===== src/rtl/icache_refill.sv =====
// icache_refill: L1 instruction cache line refill writer.
// Fetches a line word by word over req/gnt/rvalid and writes the icache.
module icache_refill #(
  parameter int ADDR_SIZE  = 32,
  parameter int ISA_SIZE   = 32,
  parameter int LINE_WORDS = 2
) (
  input  logic                 clk_i,
  input  logic                 rst_ni,
  input  logic                 miss_i,
  input  logic [ADDR_SIZE-1:0] miss_pc_i,
  input  logic                 flush_i,
  output logic                 mem_req_o,
  output logic [ADDR_SIZE-1:0] mem_addr_o,
  input  logic                 mem_gnt_i,
  input  logic                 mem_rvalid_i,
  input  logic [ISA_SIZE-1:0]  mem_rdata_i,
  output logic                 ic_we_o,
  output logic [ADDR_SIZE-1:0] ic_addr_o,
  output logic [ISA_SIZE-1:0]  ic_inst_o,
  output logic                 busy_o,
  output logic                 done_o
);

  localparam int CW = $clog2(LINE_WORDS);
  localparam logic [ADDR_SIZE-1:0] OFF_MASK =
    ADDR_SIZE'(LINE_WORDS * 4 - 1);
  localparam logic [CW-1:0] LAST = CW'(LINE_WORDS - 1);

  typedef enum logic [2:0] {
    IDLE, REQ, WAIT, WRITE, DONE
  } state_e;

  state_e               state_q, state_d;
  logic [CW-1:0]        cnt_q, cnt_d;
  logic [ADDR_SIZE-1:0] base_q, base_d;
  logic [ISA_SIZE-1:0]  data_q, data_d;
  logic                 abort_q, abort_d;
  logic [ADDR_SIZE-1:0] word_addr;

  assign word_addr = base_q + (ADDR_SIZE'(cnt_q) << 2);

  always_ff @(posedge clk_i or negedge rst_ni) begin
    if (!rst_ni) begin
      state_q <= IDLE;
      cnt_q   <= '0;
      base_q  <= '0;
      data_q  <= '0;
      abort_q <= 1'b0;
    end else begin
      state_q <= state_d;
      cnt_q   <= cnt_d;
      base_q  <= base_d;
      data_q  <= data_d;
      abort_q <= abort_d;
    end
  end

  always_comb begin
    state_d    = state_q;
    cnt_d      = cnt_q;
    base_d     = base_q;
    data_d     = data_q;
    abort_d    = abort_q;
    mem_req_o  = 1'b0;
    mem_addr_o = '0;
    ic_we_o    = 1'b0;
    ic_addr_o  = '0;
    ic_inst_o  = '0;
    busy_o     = 1'b0;
    done_o     = 1'b0;
    unique case (state_q)
      IDLE: begin
        if (miss_i && !flush_i) begin
          base_d  = miss_pc_i & ~OFF_MASK;
          cnt_d   = '0;
          abort_d = 1'b0;
          state_d = REQ;
        end
      end
      REQ: begin
        busy_o     = 1'b1;
        mem_req_o  = 1'b1;
        mem_addr_o = word_addr;
        // a granted request must still be drained even when flushed
        if (mem_gnt_i) begin
          abort_d = flush_i;
          state_d = WAIT;
        end else if (flush_i) begin
          state_d = IDLE;
        end
      end
      WAIT: begin
        busy_o = 1'b1;
        if (mem_rvalid_i) begin
          if (abort_q || flush_i) begin
            abort_d = 1'b0;
            state_d = IDLE;
          end else begin
            data_d  = mem_rdata_i;
            state_d = WRITE;
          end
        end else if (flush_i) begin
          abort_d = 1'b1;
        end
      end
      WRITE: begin
        busy_o    = 1'b1;
        ic_addr_o = word_addr;
        ic_inst_o = data_q;
        if (flush_i) begin
          state_d = IDLE;
        end else begin
          ic_we_o = 1'b1;
          if (cnt_q == LAST) begin
            state_d = DONE;
          end else begin
            cnt_d   = cnt_q + 1'b1;
            state_d = REQ;
          end
        end
      end
      DONE: begin
        done_o  = 1'b1;
        state_d = IDLE;
      end
      default: state_d = IDLE;
    endcase
  end

endmodule

===== config.mk =====
export PLATFORM = ihp-sg13g2
export DESIGN_NAME = icache_refill
export DESIGN_NICKNAME = d
export VERILOG_FILES = /design/src/rtl/icache_refill.sv
export SDC_FILE = /design/constraint.sdc
export NUM_CORES = 1
export LEC_CHECK = 0
export BUFFER_PORTS_ARGS = -buffer_cell sg13g2_buf_2
export CORE_ASPECT_RATIO = 1.75
export CORE_UTILIZATION = 35
export CTS_BUF_LIST = sg13g2_buf_8
export DETAILED_ROUTE_END_ITERATION = 8
export GPL_TIMING_DRIVEN = 0
export PLACE_DENSITY_LB_ADDON = 0.15
export SLEW_MARGIN = 20
export SYNTH_ARGS = -nofsm -noshare
export SYNTH_HDL_FRONTEND = slang
export SYNTH_SLANG_ARGS = --single-unit

===== constraint.sdc =====
create_clock -name clk_i -period 1.1 [get_ports clk_i]
set_input_delay 0.11 -clock clk_i [delete_from_list [all_inputs] [get_ports clk_i]]
set_output_delay 0.11 -clock clk_i [all_outputs]
set_load 0.02 [all_outputs]

======== Yosys cells after proc, flatten, opt, wreduce, memory -nomap -nowiden ========
Index checks and enable logic that the tools add are counted.
storage, ports and cells
  register bits ........................... 66
  input port bits ......................... 70
  output and inout bits ................... 100
  logic and storage cells ................. 56
operators by class
  add/subtract/negate cells ............... 2
  eq/ne operators ......................... 11
  mux-type cells .......................... 25
  bitwise logic cells ..................... 1
  reductions and logical operators ........ 12
operators with widths
  cell                                                              count
  32-bit 2-to-1 mux                                                 3
  32-bit by 3-bit adder with 32-bit output                          1
  3-bit 2-to-1 mux                                                  6
  1-bit 2-to-1 mux                                                  12
  3-bit case mux with 4 select lines                                1
  3-bit inequality test (second input constant)                     3
  3-bit AND reduction                                               3
  2-bit inequality test (second input constant)                     4
  3-bit by 2-bit == test with 1-bit output (second input constant)  2
  5-bit AND reduction                                               1
  3-bit by 1-bit == test with 1-bit output (second input constant)  1
  3-bit == test (second input constant)                             1
  3-bit logical NOT                                                 1
  1-bit case mux with 3 select lines                                1
  3-bit nonzero test                                                1
  3-bit OR reduction                                                1
  2-bit 2-to-1 mux                                                  1
  1-bit case mux with 2 select lines                                1
  2-bit AND reduction                                               1
  2-bit nonzero test                                                1
  1-bit adder (second input constant)                               1
  1-bit logical AND                                                 1
  1-bit logical NOT                                                 1
  1-bit logical OR                                                  1
  1-bit inverter                                                    1

======== Depth between registers and ports, before layout ========
Gate-level depths: netlist of run 1.
  word-level depth ........................ 4
  gate-level depth with buffers ........... 6
  mapped depth without buffers ............ 5

======== Worst setup path after synthesis of run 1 ========
No wires, ideal clock.
  path kind ............................... register to register
  from .................................... reg state_q[0]
  to ...................................... reg data_q[0]
  library setup time ...................... 122 ps
  data arrival time ....................... 831 ps
  data required time ...................... 978 ps
  slack ................................... 148 ps
  stages on the path, launching flop included .. 7
  buffers on the path ..................... 3
  clock period less this slack ............ 952 ps
  cells stage by stage .................... dfrbpq_1 > buf_16 > nor3_2 > and3_1 > buf_8 > buf_16 > mux2_1
between the ends
  longest elaborated chain between the ends .. 2
RTL lines
  item                                      line  RTL
  from (decl)                               34    state_e state_q, state_d;
  from (signal assigned)                    51    state_q <= state_d;
  3-bit by 2-bit == test with 1-bit output  72    unique case (state_q)
  3-bit AND reduction (no line)             -
  to (signal assigned)                      54    data_q <= data_d;
  to (decl)                                 37    logic [ISA_SIZE-1:0] data_q, data_d;
Every way passes these cells.
A chain may end at the register's enable or synchronous reset.

======== Final worst setup path of run 1 ========
  from .................................... reg state_q[2]
  to ...................................... out mem_addr_o[21]
between the ends
  longest elaborated chain between the ends .. 2
RTL lines
  item                                      line  RTL
  3-bit by 1-bit == test with 1-bit output  72
  32-bit 2-to-1 mux                         72
  to (decl)                                 14    output logic [ADDR_SIZE-1:0] mem_addr_o,
Every way passes these cells.

==> run_results.csv, run 1 <==
group,metric,value,unit
power_and_ir_drop,p_comb_share,38.7,%
global_routing,grt_pass1_wl,22900,um
placed_design,gp_congestion,0.551,
cts,clock_sinks,66,
die,dieHeight,208,um
power_and_ir_drop,powerDensity,1180,nW/um^2
setup_path,crit_required,0.99,ns
cts,insertion_delay,0.23,ns
power_and_ir_drop,total_power,0.0117,W
sta,hold_viol_final,0,
cts,cts_inserted_buffers,17,
power_and_ir_drop,p_leak,546,nW
cts,clk_path_buf_depth,2,
route,antenna_left,0,
power_and_ir_drop,switching_power,0.00283,W
global_routing,grt_max_degree,17,
setup_path,critPathKind,"reg -> out",
layout,layout_commonest_cell,"buf_2",
setup_path,crit_path_top_delay_cell,"dfrbpq_2",
layout,multi_input_area,2330,um^2
synth,yosysWarnings,1,
sta,drv_fanout,1,
cts,cts_tree,"built",
layout,layout_common_cells,"buf_2 (121), and2_1 (89), buf_8 (76)",
die,die_area,27900,um^2
global_routing,antenna_found_initial,0,
route,drt-initial-drc-count,115,
route,postRouteWirelength,15800,um
synth,ys_types,29,
setup_path,slowest_delay,0.19,ns
layout,fin_nets,598,
placed_design,dpl_cell_area,7710,um^2
synth,avgSynthCellArea,21.0,um^2
sta,skew,0.00288,ns
power_and_ir_drop,power.internal,0.00891,W
sta,setup_viol,103,
synth,netlist_area,6010,um^2
synth,synth_seq_area_share,53.8,%
die,die_x,134,um
run,drv_cap,0,
route,dr.pass1.iters,4,
global_routing,grt_util_metal2,21.5,%
sta,period_share,108,%
setup_path,crit_fanout,8,
layout,final_cell_area,9950,um^2
global_routing,grt_pass1_vias,2990,
die,start_util,35.9,%
sta,rsz0062_at_grt,"yes",
layout,antenna_cells,0,
sta,relSlewSlack,90.0,%
die,io_pins,170,
sta,period_needed,1.19,ns
route,post_drt_wl_per_cell,29.3,um
cts,htreeDepth,4,
sta,fin_ws,-0.0870,ns
global_routing,grtUsagemetal4,0,%
cts,hold_buffers,0,
sta,final_max_slew_viol_count,0,
setup_path,cp.arrival,1.08,ns
synth,ys_ff_latch,66,
die,placementRows,45,
outcome,status,"complete, but fails checks",
global_routing,grt.total_usage,7.88,%
power_and_ir_drop,clkPwrFrac,15.9,%
die,taps,0,
placed_design,io_buffers,162,
route,vias,2754,
global_routing,top_usage_layer,"Metal2",
sta,clock.fmax,0.842,GHz
sta,tightest_slew,0.252,ns
cts,cts_root_buffer,"buf_8",
global_routing,grt.metal3_usage,11.2,%
route,via_per_inst,5.10,
layout,drive_gt1_share,44.4,%
synth,synthCells,286,
power_and_ir_drop,switching_share,24.1,%
outcome,violations,"max-fanout violations, negative setup slack",
layout,fillers,853,
power_and_ir_drop,power_frac_seq,45.5,%
cts,clk_pin_slew,0.03,ns
die,core,16700,um^2
setup_path,startpoint_type,"flip-flop",
route,drc,0,
placed_design,dp_hpwl,12300,um
layout,area_growth,65.7,%
hold_path,hp-class,"in -> reg",
power_and_ir_drop,peakVddDrop,8540,uV
setup_path,crit_path_end_kind,"output port",
setup_path,worstPathCellList,"buf_8 > nor2_2 > nand2_2 > inv_4 > buf_8 > buf_16 > and2_1 > buf_2",
setup_path,critPathMostFrequentCell,"buf_8",
global_routing,grt_overflow_total,0,
layout,seq_area,3240,um^2
layer usage:
layer | wire length (um) | share of wire (%) | vias up
Metal1 | - | - | 1493
Metal2 | 9170 | 58 | 1233
Metal3 | 6380 | 40 | 28
Metal4 | 271 | 1.7 | 0
Metal5 | 0 | 0 | -
cells in the mapped netlist:
library cell | number | area [um^2]
or2_1 | 2 | 18.1
mux2_1 | 59 | 1070
and2_1 | 93 | 844
nand3_1 | 2 | 18.1
and3_1 | 2 | 25.4
dfrbpq_1 | 66 | 3230
a21oi_1 | 2 | 18.1
mux2_2 | 2 | 39.9
or3_1 | 1 | 12.7
a22oi_1 | 2 | 21.7
inv_2 | 1 | 7.26
nor2b_2 | 1 | 12.7
a221oi_1 | 2 | 29.0
buf_16 | 4 | 181
inv_1 | 4 | 21.8
buf_4 | 1 | 14.5
nor2b_1 | 3 | 27.2
nor3_2 | 1 | 16.3
buf_2 | 10 | 90.7
tielo | 1 | 7.26
a21o_1 | 1 | 12.7
nand2b_1 | 1 | 9.07
nor3_1 | 2 | 18.1
o21ai_1 | 3 | 27.2
nor2_1 | 7 | 50.8
nand2_1 | 3 | 21.8
nor4_1 | 1 | 10.9
buf_1 | 4 | 29.0
buf_8 | 5 | 118
worst max-delay path, delay by kind of cell (launching register included):
kind / cells / cell delay [ns]
simple gates: 3 / 0.26
flops: 1 / 0.19
buf+inv: 5 / 0.40
final timing paths:
check | start | to | slack (ns) | depth (start not counted)
min reg2reg | data_q[23]$_DFFE_PN0P_ | data_q[23]$_DFFE_PN0P_ | 0.31 | 1
max reg2reg | state_q[2]$_DFFE_PN0P_ | data_q[25]$_DFFE_PN0P_ | -0.01 | 8
max | state_q[2]$_DFFE_PN0P_ | mem_addr_o[21] | -0.09 | 8
min | flush_i | state_q[2]$_DFFE_PN0P_ | 0.07 | 2
min in group asynchronous | rst_ni | base_q[13]$_DFFE_PN0P_ | 0.28 | 2
max in group asynchronous | rst_ni | base_q[4]$_DFFE_PN0P_ | 0.40 | 4
power by group through the flow:
stage               sequential [W]  clock (W)  combinational, W
global route               0.00546    0.00203           0.00481
finish                     0.00534    0.00187           0.00454
detailed placement         0.00535          0           0.00305
global placement           0.00534          0           0.00290
CTS                        0.00534    0.00191           0.00399
floorplan                  0.00519          0           0.00204
stage by stage:
| stage | setup slack (ns) | hold WS [ns] | util (%) | setup TNS (ns) | std cells |
|---|---|---|---|---|---|
| 2_1_floorplan | 0.148 | 0.163 | - | 0 | 289 |
| 3_3_place_gp | -0.123 | 0.292 | 44.8 | -6.31 | 451 |
| 3_5_place_dp | -0.404 | 0.297 | 46.1 | -38.15 | 480 |
| 4_1_cts | -0.103 | 0.0537 | 55.1 | -7.16 | 533 |
| 5_1_grt | -0.180 | 0.0402 | 59.5 | -14.15 | 540 |
| 6_report | -0.0870 | 0.0694 | 59.5 | -4.38 | 540 |
timing repair:
action | in CTS | in global routing
pin swaps | 15 | 8
gates resized for setup | 96 | 50
setup buffers | 24 | 11
cloned | 0 | 0
endpoints found under the setup margin | 153 | 146
state kept, by name, summed over array words and instances, names as in the netlist:
signal	cells
base_q	29
state_q	3
data_q	32
cnt_q	1
abort_q	1
area by class of cell:
class | instances | area share (%)
inverter | 5 | 0.328
sequential | 66 | 32.5
buffer | 22 | 6.22
clock buffer | 17 | 4.03
multi-input combinational | 190 | 23.4
tie | 4 | 0.292
timing repair buffer | 222 | 32.4
clock inverter | 14 | 0.766
logic make-up after synthesis:
group	Yosys count	share of synthesized area [%]
multiplexers	61	18.5
other	1	0.121
AO/OA/AOI/OAI	10	1.81
buffers and inverters	29	7.70
AND/OR/NAND/NOR	119	18.1
flip-flops	66	53.8
Note: power is estimated with default switching activity, not from simulation.
==> inputs of run 2 (changes only) <==
--- a/config.mk
+++ b/config.mk
@@ -11,6 +11,7 @@
 export CTS_BUF_LIST = sg13g2_buf_8
 export DETAILED_ROUTE_END_ITERATION = 8
 export GPL_TIMING_DRIVEN = 0
+export MAX_ROUTING_LAYER = Metal4
 export PLACE_DENSITY_LB_ADDON = 0.15
 export SLEW_MARGIN = 20
 export SYNTH_ARGS = -nofsm -noshare
==> run 2 against run 1 <==
Effect of this change:
- the flow still finishes with violations (max-fanout violations, negative setup slack)
- clock power about the same
- count of clock-buffer cells in the layout unchanged
- die area unchanged
- non-clock buffer count rose by 1
- clock skew rose by 0.0010 ns
- routed wire length increased by 1.0%
- final cell count rose by 0.19%
- register-to-register slack hardly changed
- critical path type unchanged
==> run_results.csv, run 2 (same netlist as run 1, synthesis figures left out) <==
group,metric,value,unit
global_routing,antenna_found_initial,0,
setup_path,worstPathCellList,"buf_8 > nor2_2 > nand2_2 > inv_4 > buf_8 > buf_16 > and2_1 > buf_2",
placed_design,io_buffers,162,
route,via_per_inst,5.07,
layout,reg_top3,"data_q (32), base_q (29), state_q (3)",
placed_design,gp_congestion,0.688,
cts,clock_sinks,66,
sta,period_share,108,%
setup_path,crit_path_top_delay_cell,"dfrbpq_2",
layout,layoutNonFillerInstCount,541,
power_and_ir_drop,p_comb_share,38.8,%
setup_path,crit_path_end_kind,"output port",
setup_path,startpoint_type,"flip-flop",
layout,drive_gt1_share,44.5,%
sta,fin_ws,-0.0849,ns
hold_path,hold_path_startpoint,"mem_rdata_i[0]",
power_and_ir_drop,p_leak,545,nW
global_routing,grt.total_usage,10.9,%
layout,layout_common_cells,"buf_2 (120), and2_1 (89), buf_8 (77)",
placed_design,dp_cells,480,
global_routing,grt_pass1_vias,3008,
setup_path,crit_fanout,8,
sta,period_needed,1.18,ns
power_and_ir_drop,peakVddDrop,8570,uV
cts,cts_inserted_buffers,17,
power_and_ir_drop,power_frac_seq,45.3,%
cts,hold_buffers,0,
sta,relSlewSlack,89.5,%
die,core,16700,um^2
power_and_ir_drop,clkPwrFrac,15.9,%
route,drt-initial-drc-count,107,
die,io_pins,170,
sta,drv_fanout,1,
layout,area_growth,66.1,%
setup_path,slowest_delay,0.19,ns
layout,fin_nets,599,
layout,final_cell_area,9980,um^2
die,die_area,27900,um^2
sta,setup_viol,86,
cts,clk_pin_slew,0.03,ns
sta,final_max_slew_viol_count,0,
hold_path,hp-class,"in -> reg",
setup_path,reg2reg_slack,0,ns
placed_design,dpl_cell_area,7710,um^2
setup_path,crit_required,0.99,ns
setup_path,r2r-end,"data_q[25]$_DFFE_PN0P_",
die,placementRows,45,
route,vias,2743,
setup_path,critPathKind,"reg -> out",
sta,skew,0.00392,ns
setup_path,worst-path-buf-inv,5,
layout,largest_reg_flops,32,
setup_path,cp.arrival,1.07,ns
cts,cts_tree,"built",
die,start_util,35.9,%
hold_path,min_to,"data_q[0]$_DFFE_PN0P_",
cts,clk_path_buf_depth,2,
global_routing,grt_overflow_total,0,
power_and_ir_drop,powerDensity,1180,nW/um^2
sta,tightest_slew,0.263,ns
layout,antenna_cells,0,
die,taps,0,
cts,htreeDepth,4,
power_and_ir_drop,switching_share,24.3,%
hold_path,hold_path_depth,2,
layout,largest_register,"data_q",
power_and_ir_drop,power.internal,0.00893,W
route,dr.pass1.iters,4,
sta,hold_viol_final,0,
sta,clock.fmax,0.844,GHz
route,drc,0,
cts,cts_root_buffer,"buf_8",
sta,rsz0062_at_grt,"yes",
setup_path,reg2reg_depth,8,
global_routing,grt_pass1_wl,22900,um
die,die_x,134,um
route,postRouteWirelength,16000,um
setup_path,crit_family,"buffers and inverters",
run,drv_cap,0,
cts,insertion_delay,0.23,ns
layout,layout_commonest_cell,"buf_2",
die,dieHeight,208,um
layout,fillers,850,
setup_path,r2r-start,"state_q[2]$_DFFE_PN0P_",
route,post_drt_wl_per_cell,29.5,um
sta,finalSetupTns,-4.54,ns
outcome,status,"complete, but fails checks",
placed_design,dp_hpwl,12300,um
power_and_ir_drop,switching_power,0.00287,W
global_routing,grt_max_degree,17,
setup_path,cp-startpoint,"state_q[2]$_DFFE_PN0P_",
setup_path,critPathMostFrequentCell,"buf_8",
route,antenna_left,0,
layout,fin_util,59.6,%
outcome,violations,"max-fanout violations, negative setup slack",
sta,hold_ws,0.0695,ns
==> run 2: cell count changes in the layout (fill, tap and decap cells not counted), sizes merged <==
cell and change:
buf +1
==> run 2: cell type report <==
cell class,count,area (um^2),share of cell area (%)
plain buffers,21,595,5.97
clock buffers,17,401,4.02
clock inverters,14,76.2,0.764
inverters,5,34.5,0.346
multi-input cells,190,2330,23.4
flip-flops and latches,66,3240,32.5
tie cells,4,29.0,0.291
repair buffers,224,3270,32.8
==> run 2: power by group through the flow <==
stage / clock [W] / sequential (W) / combinational (W)
6_report: 0.00188 / 0.00534 / 0.00458
5_1_grt: 0.00203 / 0.00546 / 0.00484
4_1_cts: 0.00191 / 0.00534 / 0.00399
3_5_place_dp: 0 / 0.00535 / 0.00305
3_3_place_gp: 0 / 0.00534 / 0.00290
2_1_floorplan: 0 / 0.00519 / 0.00204
==> run 2: metal layers <==
| metal | GRT usage, % | vias to the layer above | wire [um] |
|---|---|---|---|
| Metal1 | - | 1491 | - |
| Metal2 | 21.5 | 1234 | 9510 |
| Metal3 | 11.3 | 18 | 6390 |
| Metal4 | 0 | 0 | 78 |
| Metal5 | - | - | 0 |
==> run 2: timing repair <==
item | in CTS | in global routing
endpoints found under the setup margin | 153 | 146
hold endpoints to repair | 0 | 0
setup buffers | 24 | 14
resized for setup | 96 | 54
pin swaps | 15 | 9
==> run 2: how the worst max path moves through the flow <==
stage                                   to  slack [ns]  cells past startpoint
floorplan            data_q[0]$_DFFE_PN0P_        0.15                      6
finish                      mem_addr_o[21]       -0.08                      8
global placement    base_q[17]$_DFFE_PN0P_       -0.12                      1
global route                mem_addr_o[21]       -0.18                      8
CTS                           ic_inst_o[7]       -0.10                      8
detailed placement            ic_addr_o[8]       -0.40                      9
==> run 2: metrics by stage <==
| stage | total power, W | setup WS [ns] |
|---|---|---|
| finish | 0.0118 | -0.0849 |
| CTS | 0.0112 | -0.103 |
| floorplan | 0.00723 | 0.148 |
| global route | 0.0123 | -0.180 |
| global placement | 0.00824 | -0.123 |
| detailed placement | 0.00840 | -0.404 |
